File: src/rtl/servo_pwm_multi.sv
// servo_pwm_multi: CH-channel double-buffered PWM sharing one period counter.
// Optional build macro PWM_CLAMP_EN saturates duty writes to [MIN_PULSE, MAX_PULSE].
module servo_pwm_multi #(
    parameter int CH         = 4,
    parameter int WIDTH      = 20,
    parameter int PERIOD_RST = 999999,
    parameter int MIN_PULSE  = 50000,
    parameter int MAX_PULSE  = 100000,
    parameter int ADDR_W     = $clog2(CH + 1)
) (
    input  logic              clk,
    input  logic              rst_n,
    input  logic              en,
    input  logic              cfg_valid,
    output logic              cfg_ready,
    input  logic [ADDR_W-1:0] cfg_addr,
    input  logic [WIDTH-1:0]  cfg_data,
    output logic [CH-1:0]     pwm_out,
    output logic              frame_tick,
    output logic              pending
);
    logic [WIDTH-1:0] cnt, period_a, period_s, duty_wd;
    logic [WIDTH-1:0] duty_a [CH];
    logic [WIDTH-1:0] duty_s [CH];
    logic wr, wrap, load, hit_period;

    if (MIN_PULSE > MAX_PULSE) begin : g_bad_clamp
        $error("MIN_PULSE exceeds MAX_PULSE");
    end

`ifdef PWM_CLAMP_EN
    localparam logic [WIDTH-1:0] MIN_W = WIDTH'(MIN_PULSE);
    localparam logic [WIDTH-1:0] MAX_W = WIDTH'(MAX_PULSE);
    // duty writes saturate before entering the shadow register
    always_comb duty_wd = cfg_data < MIN_W ? MIN_W : (cfg_data > MAX_W ? MAX_W : cfg_data);
`else
    // duty writes are stored raw
    always_comb duty_wd = cfg_data;
`endif

    // accepted write, frame boundary and shadow-to-active transfer strobes
    always_comb begin
        wr         = cfg_valid && cfg_ready;
        wrap       = en && cnt == period_a;
        load       = !en || wrap;
        hit_period = wr && cfg_addr == ADDR_W'(CH);
    end

    // shared period counter, handshake readiness and pending flag
    always_ff @(posedge clk or negedge rst_n) begin
        if (!rst_n) begin
            cnt       <= '0;
            cfg_ready <= 1'b0;
            pending   <= 1'b0;
        end else begin
            cnt       <= load ? '0 : cnt + WIDTH'(1);
            cfg_ready <= 1'b1;
            pending   <= load ? 1'b0 : (wr && cfg_addr <= ADDR_W'(CH)) ? 1'b1 : pending;
        end
    end

    // period shadow/active pair; a write on a load cycle bypasses the shadow
    always_ff @(posedge clk or negedge rst_n) begin
        if (!rst_n) begin
            period_s <= WIDTH'(PERIOD_RST);
            period_a <= WIDTH'(PERIOD_RST);
        end else begin
            if (hit_period) period_s <= cfg_data;
            if (load) period_a <= hit_period ? cfg_data : period_s;
        end
    end

    // per-channel duty shadow/active pairs with the same bypass rule
    always_ff @(posedge clk or negedge rst_n) begin
        if (!rst_n) begin
            for (int i = 0; i < CH; i++) begin
                duty_s[i] <= '0;
                duty_a[i] <= '0;
            end
        end else begin
            for (int i = 0; i < CH; i++) begin
                if (wr && cfg_addr == ADDR_W'(i)) duty_s[i] <= duty_wd;
                if (load) duty_a[i] <= (wr && cfg_addr == ADDR_W'(i)) ? duty_wd : duty_s[i];
            end
        end
    end

    // registered outputs, forced low while disabled
    always_ff @(posedge clk or negedge rst_n) begin
        if (!rst_n) begin
            pwm_out    <= '0;
            frame_tick <= 1'b0;
        end else begin
            for (int i = 0; i < CH; i++) pwm_out[i] <= en && (cnt < duty_a[i]);
            frame_tick <= en && cnt == '0;
        end
    end
endmodule
File: config.mk
export PLATFORM = asap7
export DESIGN_NAME = servo_pwm_multi
export DESIGN_NICKNAME = d
export VERILOG_FILES = /design/src/rtl/servo_pwm_multi.sv
export SDC_FILE = /design/constraint.sdc
export NUM_CORES = 1
export LEC_CHECK = 0
export ABC_AREA = 0
export BUFFER_PORTS_ARGS = -buffer_cell BUFx2_ASAP7_75t_R
export CAP_MARGIN = 20
export CORE_AREA = 1 1 23 31.9
export CORNER = TC
export DETAILED_ROUTE_END_ITERATION = 12
export DIE_AREA = 0 0 24 32.9
export PLACE_DENSITY = 0.39
export SETUP_SLACK_MARGIN = 50.0
export SLEW_MARGIN = 20
export SYNTH_ARGS = -nofsm -noshare
export SYNTH_HDL_FRONTEND = slang
export SYNTH_SLANG_ARGS = --single-unit
File: constraint.sdc
# times in ps, capacitances in fF
create_clock -name clk -period 470 [get_ports clk]
set_clock_uncertainty 20 [all_clocks]
set_input_delay 0 -clock clk [delete_from_list [all_inputs] [get_ports clk]]
set_output_delay 0 -clock clk [all_outputs]
set_load 10 [all_outputs]
# ---- After elaboration in Yosys (flattened, before gate mapping)
# Cells that the tools add are included.
dict set report classes {
  order_cmp 5
  muxes 8
  addsub 1
  n_reduce_logical 18
  eq_ne 5
}
# cell count
set ops {}
lappend ops {{2-to-1 mux 20 bit} 6}
lappend ops {{< comparator 20 bit} 4}
lappend ops {{adder 20 x 1 -> 20 bit (second input constant)} 1}
lappend ops {{== test 20 bit} 1}
lappend ops {{logical NOT 20 bit} 1}
lappend ops {{logical AND 1 bit} 13}
lappend ops {{== test 3 x 2 -> 1 bit (second input constant)} 2}
lappend ops {{== test 3 x 1 -> 1 bit (second input constant)} 1}
lappend ops {{== test 3 bit (second input constant)} 1}
lappend ops {{<= comparator 3 bit (second input constant)} 1}
lappend ops {{logical NOT 3 bit} 1}
lappend ops {{2-to-1 mux 1 bit} 2}
lappend ops {{nonzero test 2 bit} 1}
lappend ops {{logical NOT 1 bit} 1}
lappend ops {{logical OR 1 bit} 1}
dict set report totals {
  regBits 227
  out_inout_bits 7
}

# ---- Depth between registers and ports, before layout
# Gate-level depths: netlist (run 1).
dict set report logic_depth {
  word_depth 4
  ltp_mapped 9
  depth_no_buf 6
}

# ---- Least setup slack after synthesis (run 1)
# No wires, ideal clock.
dict set report synth_timing {
  path_kind {register -> register}
  startpoint {reg cnt[0]}
  endpoint {reg cnt[19]}
  setup_time_ps 18.5
  synth_period_minus_slack_ps 385.3
  t_arrival_ps 346.8
  stages_incl_launch_ff 8
  path_slack_ps 84.7
  n_path_buf 1
  cell_sequence {DFFASRHQNx1 -> BUFx6f -> OR5x1 -> OR4x1 -> OR4x1 -> OR3x1 -> XOR2x2 -> AND2x4}
}
dict set report synth_via {
  elab_chain_len 4
  elab_cells_between_ends 5
  cone_classes {1 x add/sub; 1 x eq/ne; 1 x mux; 2 x reduce/logical}
}
# item line
set synth_lines {}
lappend synth_lines {{start: declaration} 22} ;# logic [WIDTH-1:0] cnt, period_a, period_s, duty_wd;
lappend synth_lines {{start signal: assignment} 56} ;# cnt <= load ? '0 : cnt + WIDTH'(1);
lappend synth_lines {{branches (longest 3 deep; another with adder 20 x 1 -> 20 bit)} --}
lappend synth_lines {{2-to-1 mux 20 bit *} 56}
# Every way passes the cells marked *.
# A chain may end at the register's enable or synchronous reset.

# ---- Worst setup path in the final report (run 1)
dict set report layout_timing {
  startpoint {reg period_a[4]}
  endpoint {reg duty_a[34] in the netlist's numbering}
}
dict set report layout_via {
  elab_chain_len 3
}
# item line
set layout_lines {}
lappend layout_lines {{start: declaration} 22}
lappend layout_lines {{start signal: assignment} 66} ;# period_a <= WIDTH'(PERIOD_RST);
lappend layout_lines {{start signal: assignment} 69} ;# if (load) period_a <= hit_period ? cfg_data : period_s;
lappend layout_lines {{== test 20 bit} 44} ;# wrap = en && cnt == period_a;
lappend layout_lines {{logical AND 1 bit} 44}
lappend layout_lines {{logical OR 1 bit} 45} ;# load = !en || wrap;
lappend layout_lines {{end signal: indexed assignment} 83} ;# if (load) duty_a[i] <= (wr && cfg_addr == ADDR_W'(i)) ? duty_wd : duty_s[i];
lappend layout_lines {{end: declaration} 23} ;# logic [WIDTH-1:0] duty_a [CH];
# No other way between the ends.

==> results of run 1 <==
## worst paths after layout
path	from	end	slack, ps	cells after the start
max in group asynchronous	rst_n	period_s[5]	272	8
max	period_a[4]	duty_a[34]	63	7
min	cfg_data[6]	duty_s[26]	3	6
min in group asynchronous	rst_n	duty_a[51]	14	8
min reg2reg	duty_s[59]	duty_s[59]	47	2
max reg2reg	period_a[4]	duty_a[34]	63	7
## layout make-up
cell class	count	area [um^2]
Tie cell	228	9.97
Fill cell	3108	474
Tap cell	228	6.65
Clock inverter	3	0.262
Clock buffer	21	5.25
Inverter	70	3.06
Timing Repair Buffer	214	16.7
Sequential cell	227	86.1
Multi-Input combinational cell	696	72.8
## critical path: stages (launching register included)
cell         delay, ps
DFFASRHQNx1         72
XOR2x2              37
OR4x1               32
OR5x1               55
OAI21x1             26
BUFx10              39
AND2x2              42
AO21x1              16
## sequential cells by signal, indices dropped and copies added (netlist names)
signal and count:
cfg_ready 1, cnt 20, duty_a 80, duty_s 80, frame_tick 1, pending 1, period_a 20, period_s 20
pwm_out 4
## cells in the final DEF (no fill, tap or decap), types with 13 or more instances in the layout
cell type,netlist,routed
BUFx3,9,32
OA21x2,106,106
NOR2x1,58,58
AND3x1,21,21
INVx1,70,70
TIEHIx1,1,228
MAJx2,15,15
AO21x1,112,112
NAND2x1,140,140
XNOR2x2,20,20
OR3x1,15,15
XOR2x2,51,51
DFFASRHQNx1,227,227
AO22x1,13,13
OA211x2,14,14
AND2x2,46,46
BUFx2,57,177
## logic make-up (layout without fill, tap and decap cells)
family / count (synthesis) / count (layout)
AO/OA/AOI/OAI: 288 / 288
flip-flops: 227 / 227
adder cells (fa/ha/maj): 15 / 15
AND/OR/NAND/NOR: 322 / 322
buffers and inverters: 137 / 308
other: 1 / 228
XOR/XNOR: 71 / 71
## cells in the mapped netlist
cell	n
AO21x1	112
OR3x1	15
BUFx6f	1
NOR2x1	58
AND2x4	1
OR4x1	12
AO222x2	2
AO221x1	9
TIEHIx1	1
DFFASRHQNx1	227
NAND2x1	140
OA21x2	106
INVx1	70
XNOR2x2	20
OA22x2	1
OA221x2	2
XOR2x2	51
AOI22x1	10
AO22x1	13
OA31x2	1
OA211x2	14
OR2x2	7
AOI221x1	1
AND2x2	46
BUFx2	57
MAJx2	15
BUFx3	9
OAI21x1	5
AOI21x1	5
AND3x1	21
AND5x1	3
AO211x2	2
OA222x2	1
AND4x1	7
OAI22x1	4
OR5x1	12
## layer usage
metal / track usage (%) / wire (um) / vias to the layer above
M7: 0 / 0 / -
M6: 0 / 0 / 0
M5: 1.04 / 66 / 0
M4: 0.690 / 130 / 39
M3: 13.2 / 2080 / 256
M2: 14.2 / 1670 / 6437
M1: - / - / 4103
## metrics by stage
step	power [W]	hold WS (ps)	util [%]	setup slack, ps
3_5_place_dp	0.00102	-20.4	27.3	84.1
4_1_cts	0.00149	1.07	29.6	77.7
6_report	0.00147	3.34	29.7	63.1
2_1_floorplan	0.000959	-46.7	-	84.7
5_1_grt	0.00153	0.150	29.7	52.6
3_3_place_gp	0.00102	-20.7	27.3	84.1
## report_power, final
group / switching [W] / internal, W / total [W]
sequential: 0.0000664 / 0.000618 / 0.000684
combinational: 0.000154 / 0.000194 / 0.000348
clock: 0.000207 / 0.000235 / 0.000442
total: 0.000427 / 0.00105 / 0.00147
## repair_timing
| action | 4_1_cts | 5_1_grt |
|---|---|---|
| hold buffers | 142 | 1 |
| setup endpoints to repair | 0 | 6 |
| endpoints found under the hold margin | 444 | 3 |
| setup buffers | 0 | 8 |
==> results_dict.tcl, run 1 <==
set metrics [dict create \
    antennaDiodeCount 0 \
    first_pass_iters 2 \
    ys_top_cells_by_area "DFFASRHQNx1 52%, NAND2x1 7.3%, OA21x2 6.5%" \
    wl_per_cell_um 2.34 \
    dp_cells 1512 \
    rsz0062_at_grt "false" \
    htreeDepth 1 \
    vias 10800 \
    ys_ff_latch 227 \
    dpl_cell_area_um2 184 \
    leakage_nw 134 \
    p_per_area_mw_per_mm2 7350 \
    period_share_pct 86.6 \
    ant_nets 0 \
    yosysWarnings 1 \
    cts_root_buf "BUFx8" \
    cts_sinks 227 \
    initial_utilization_pct 24.8 \
    vias_per_cell 6.42 \
    synth.largest_area_cell "DFFASRHQNx1" \
    tns_ps 0 \
    yosys.area_share.adder_pct 1.18 \
    period_needed_ps 407 \
    overflow 0 \
    die_w_um 24 \
    cts_tree "built" \
    fin_nets 1478 \
    synth-simple-area-share_pct 17.3 \
    grt_util_all_layers_pct 6.02 \
    drive_above_1_share_pct 34.7 \
    dp_hpwl_um 2670 \
    place_congestion 0.544 \
    wl_um 3940 \
    core-area_um2 675 \
    path_clk_slew_ps 18 \
    clock_latency_ps 85 \
    required_ps 512 \
    stdcell_area_um2 201 \
    finalNonFillerCells 1687 \
    path_max_fanout 77 \
    rows 114 \
    yosysTopAreaCellShare_pct 51.5 \
    irDropWorstVdd_uv 2890 \
    syn2layout_area_growth_pct 20.2 \
    avgSynthCellArea_um2 0.157 \
    slew_headroom_pct 22.9 \
    hold_path_class "in -> reg" \
    tightest_slew_ps 247 \
    io_pins 34 \
    ys_types 36 \
    post-route-drc-count 0 \
    grt_pass1_vias 9728 \
    finalHoldViolCount 0 \
    syn_area_um2 167 \
    worst_ep_arrival_time_ps 449 \
    die-height_um 32.9 \
    end_kind "flip-flop" \
    final-max-slew-violation-count 0 \
    synth_compound_area_share_pct 18.3 \
    maxCapViolations 0 \
    setup_viol 0 \
    fmax_mhz 2460 \
    synthCells 1061 \
    cts_made_buffers 14 \
    drt-initial-drc-count 239 \
    dieArea_um2 790 \
    start_kind "flip-flop" \
    portBuffers 33 \
    grt_pass1_wl_um 5960 \
    grt_start_max_net_pins 92 \
    synth_comb_area_leader "compound AO/OA/AOI/OAI gates" \
    worstSetupPathType "reg -> reg" \
    synth_xor_area_share_pct 6.82 \
    cts_resized 0 \
    yosysSeqAreaShare_pct 51.5 \
    status "finished clean" \
    clock_path_buffers 3 \
]
Note: power is estimated with default switching activity, not from simulation.
==> inputs of run 2 (changes only) <==
PLACE_DENSITY = 0.4   (was 0.39)
clock period = 335 ps   (was 470 ps; I/O delays follow)
==> run 2 against run 1 <==
Compared with the run above: clock power increased by 46%; core utilization increased by 3.7 points; fmax increased by 12%; flip-flop and latch count unchanged; power increased by 50%; non-clock buffer count increased by 108; largest cell class unchanged; the run now ends with negative hold slack, negative setup slack unresolved; worst hold slack got worse by 4.1 ps; largest power group unchanged; register-to-register slack got worse by 93 ps; combinational power increased by 74%; critical path type unchanged.
==> results_dict.tcl, run 2 (synthesized netlist as in run 1, its figures left out) <==
set metrics [dict create \
    period_needed_ps 365 \
    layout_commonest_cell "TIEHIx1" \
    syn2layout_area_growth_pct 35.0 \
    overflow 0 \
    path_clk_slew_ps 16 \
    end_kind "flip-flop" \
    setup_viol 105 \
    required_ps 377 \
    final-max-slew-violation-count 0 \
    rsz0062_at_grt "true" \
    grt_pass1_wl_um 6510 \
    tns_ps -2041 \
    antennaDiodeCount 0 \
    leakage_nw 174 \
    place_congestion 0.541 \
    grt_pass1_vias 10700 \
    worst_ep_arrival_time_ps 407 \
    p_per_area_mw_per_mm2 9800 \
    top_regs "duty_a (80), duty_s (80)" \
    drt-initial-drc-count 196 \
    hold_path_class "in -> reg" \
    die-height_um 32.9 \
    vias_per_cell 6.46 \
    cts_tree "built" \
    cts_made_buffers 15 \
    portBuffers 33 \
    grt_util_all_layers_pct 6.63 \
    clock_path_buffers 3 \
    slew_headroom_pct 32.3 \
    tightest_slew_ps 217 \
    die_w_um 24 \
    finalHoldViolCount 1 \
    start_kind "flip-flop" \
    wl_per_cell_um 2.49 \
    clock_latency_ps 85 \
    fin_nets 1587 \
    cts_sinks 227 \
    dieArea_um2 790 \
    cts_root_buf "BUFx8" \
    status "finished, violations left" \
    path_max_fanout 5 \
    wl_um 4470 \
    initial_utilization_pct 24.8 \
    htreeDepth 1 \
    core-area_um2 675 \
    first_pass_iters 3 \
    rows 114 \
    fmax_mhz 2740 \
    violations "negative hold slack, negative setup slack" \
    worstSetupPathType "reg -> reg" \
    vias 11600 \
    ant_nets 0 \
    fill_cells 3180 \
    grt_start_max_net_pins 60 \
    maxCapViolations 0 \
    post-route-drc-count 0 \
    irDropWorstVdd_uv 3890 \
    worst_slack_ps -29.9 \
    hold_slack_ps -0.756 \
    io_pins 34 \
    drive_above_1_share_pct 43.5 \
    final_cell_mix "228 x TIEHIx1, 227 x DFFASRHQNx1, 154 x BUFx2" \
    dp_hpwl_um 2970 \
    period_share_pct 109 \
]
-- run 2: layer usage --
layer / global-route usage (%) / routed length (um) / vias up
M6: 0 / 0 / 0
M3: 14.8 / 2400 / 388
M7: 0 / 0 / -
M2: 15.3 / 1810 / 6829
M4: 0.646 / 177 / 50
M5: 1.12 / 75 / 0
M1: - / - / 4320
-- run 2: cell type report --
type,instances,area [um^2],share of cell area (%)
clock buffer,22,5.58,2.48
clock inverter,2,0.160,0.0711
inverter,70,3.16,1.40
multi-input combinational,696,78.9,35.0
sequential,227,86.1,38.2
tap,228,6.65,2.95
tie,228,9.97,4.42
timing repair buffer,322,35.0,15.5
-- run 2: final timing paths --
check,from,to,slack (ps),cells after the start
min in group asynchronous,rst_n,duty_s[17],3,6
max reg2reg,period_a[12],duty_a[31],-30,9
min,cfg_addr[1],duty_s[59],-0.8,6
max,period_a[12],duty_a[31],-30,9
min reg2reg,duty_a[54],duty_a[54],46,1
max in group asynchronous,rst_n,duty_a[24],151,7
-- run 2: repair_timing --
item	4_1_cts	5_1_grt
hold buffers	122	1
gates cloned	13	6
hold endpoints to repair	443	1
endpoints found under the setup margin	126	144
pin swaps	27	26
setup buffers	17	9
-- run 2: critical path, stage by stage, from the launching register on --
cell and delay [ps]:
DFFASRHQNx1 68, XOR2x2 34, OR4x1 37, OR5x1 44
OAI21x1 28, BUFx3 31, BUFx6f 25, BUFx12f 20
AND2x4 18, AO21x1 14
-- run 2: report_power, final --
part	switching [W]	internal (W)	total [W]	leakage, nW
combinational	0.000258	0.000347	0.000606	123
sequential	0.0000912	0.000867	0.000958	41.8
clock	0.000296	0.000349	0.000645	8.74
-- run 2: metrics by stage --
stage / cell area [um^2] / instances / util (%) / power, W / worst slack [ps]
floorplan: 185 / 1288 / - / 0.00140 / -49.8
global placement: 199 / 1603 / 29.4 / 0.00151 / -31.0
detailed placement: 199 / 1603 / 29.4 / 0.00151 / -33.6
CTS: 222 / 1779 / 32.9 / 0.00222 / -32.8
global route: 225 / 1795 / 33.4 / 0.00228 / -39.7
finish: 225 / 1795 / 33.4 / 0.00221 / -29.9
==> inputs of run 3 (changes only) <==
CORE_AREA = 1 1 24.7 29.7   (was 1 1 23 31.9)
DIE_AREA = 0 0 25.7 30.7   (was 0 0 24 32.9)
==> run 3 against run 2 <==
Compared with the run above: the flow finishes with violations (negative setup slack); global-route usage shrank 0.25 points; wire length shrank 2.2%; count of clock-buffer cells in the layout shrank 5; register-to-register slack gained 10 ps; non-clock buffer count grew 16; setup slack gained 10 ps; combinational power shrank 2%; critical path type unchanged; critical endpoint is now duty_a[76]; largest cell class unchanged.
==> results_dict.tcl, run 3 (synthesized netlist as in run 1, its figures left out) <==
set metrics [dict create \
    comb_power_share_pct 27.0 \
    grt_pass1_wl_um 6310 \
    overflow 0 \
    layout_commonest_cell "TIEHIx1" \
    regArea_um2 86.1 \
    vias 11600 \
    grt_util_all_layers_pct 6.38 \
    hold_start "cfg_addr[2]" \
    slew_headroom_pct 28.3 \
    setup_viol 87 \
    rrSetupSlack_ps -20 \
    clock_latency_ps 87 \
    tns_ps -880 \
    fill_cells 3168 \
    period_needed_ps 355 \
    initial_utilization_pct 24.7 \
    post-route-drc-count 0 \
    crit_path_start "cnt[1]" \
    final-max-slew-violation-count 0 \
    portBuffers 33 \
    first_pass_iters 4 \
    hold_path_depth 8 \
    grt_start_max_net_pins 44 \
    violations "negative setup slack" \
    core-area_um2 677 \
    required_ps 390 \
    rsz0062_at_grt "true" \
    worst_ep_arrival_time_ps 410 \
    dp_hpwl_um 2980 \
    swShare_pct 30.6 \
    cts_sinks 227 \
    tightest_slew_ps 229 \
    vias_per_cell 6.46 \
    rows 106 \
    cts_tree "built" \
    r2r_cells 10 \
    p_switching_w 0.000673 \
    cts_made_buffers 15 \
    drive_above_1_share_pct 45.7 \
    wl_per_cell_um 2.43 \
    maxCapViolations 0 \
    p_per_area_mw_per_mm2 9720 \
    power_w 0.00220 \
    syn2layout_area_growth_pct 35.2 \
    clock_power_share_pct 29.1 \
    start_kind "flip-flop" \
    path_max_fanout 8 \
    hold_path_class "in -> reg" \
    drt-initial-drc-count 180 \
    min_to "pending" \
    period_share_pct 106 \
    worstSetupPathType "reg -> reg" \
    timing.rr.end "duty_a[76]" \
    worst_slack_ps -19.9 \
    top_regs "duty_a (80), duty_s (80)" \
    wl_um 4370 \
    status "finished, violations left" \
    clock_path_buffers 3 \
    seqPwrFrac_pct 43.9 \
    dieArea_um2 789 \
    leakage_nw 176 \
    finalHoldViolCount 0 \
    intPower_w 0.00152 \
    antennaDiodeCount 0 \
    fmax_mhz 2820 \
    cts_root_buf "BUFx8" \
    multi_input_area_um2 79.8 \
    final_cell_mix "228 x TIEHIx1, 227 x DFFASRHQNx1, 163 x BUFx2" \
    dp_cells 1580 \
    finalNonFillerCells 1795 \
    hold_slack_ps 8.52 \
    ant_nets 0 \
    place_congestion 0.560 \
    final_util_pct 33.4 \
    irDropWorstVdd_uv 3330 \
    fin_nets 1603 \
    path_clk_slew_ps 18 \
    htreeDepth 1 \
    reg2reg_from "cnt[1]" \
    die-height_um 30.7 \
    grt_pass1_vias 10400 \
    end_kind "flip-flop" \
    die_w_um 25.7 \
    io_pins 34 \
]
[run 3: cell count changes in the layout (fill, tap and decap cells not counted), sizes merged]
cell,change
BUF,+11
CKINVDC,+3
INV,+2
[run 3: per-layer routing]
layer | part of all wire (%) | global-route usage [%] | vias up | routed length, um
M5 | 1.5 | 0.965 | 0 | 64
M3 | 51 | 13.6 | 312 | 2230
M4 | 3.7 | 0.683 | 39 | 161
M2 | 44 | 15.6 | 6900 | 1910
M7 | 0 | 0 | - | 0
M1 | - | - | 4352 | -
M6 | 0 | 0 | 0 | 0
[run 3: final cells by class]
cell class | instances | area share, %
Inverter | 70 | 1.43
Clock buffer | 17 | 2.12
Sequential cell | 227 | 38.1
Tie cell | 228 | 4.42
Timing Repair Buffer | 338 | 15.2
Multi-Input combinational cell | 696 | 35.3
Tap cell | 212 | 2.74
Clock inverter | 7 | 0.671
[run 3: power groups by stage]
stage / clock [W] / sequential [W] / combinational, W
floorplan: 0 / 0.000973 / 0.000424
global placement: 0 / 0.000975 / 0.000534
detailed placement: 0 / 0.000974 / 0.000536
CTS: 0.000655 / 0.000959 / 0.000585
global route: 0.000677 / 0.000971 / 0.000623
finish: 0.000638 / 0.000964 / 0.000593
[run 3: what timing repair did]
item	4_1_cts	5_1_grt
cloned	6	6
endpoints found under the hold margin	453	0
setup buffers	22	23
setup endpoints to repair	126	150
pin swaps	22	44
hold buffers	134	0
[run 3: critical path, cell delays in order, from the launching register on]
cell and delay [ps]:
DFFASRHQNx1 62, BUFx3 25, XOR2x2 26, OR4x1 37, OR3x1 36, OAI21x1 23, BUFx6f 32, BUFx12f 24
BUFx12f 21, NOR2x2 8, AO21x1 23
[run 3: worst max-delay path by stage]
stage,endpoint,slack (ps),cells past startpoint
2_1_floorplan,cnt[19],-50,7
3_3_place_gp,duty_a[74],-17,8
3_5_place_dp,duty_a[73],-21,8
4_1_cts,duty_a[50],-17,8
5_1_grt,duty_a[73],-26,8
6_report,duty_a[76],-20,10
[run 3: per-stage QoR]
stage	area, um^2	worst slack, ps
after floorplan	185	-49.8
after global placement	198	-17.3
after detailed placement	198	-20.7
after CTS	220	-17.2
after global routing	226	-26.5
final	226	-19.9
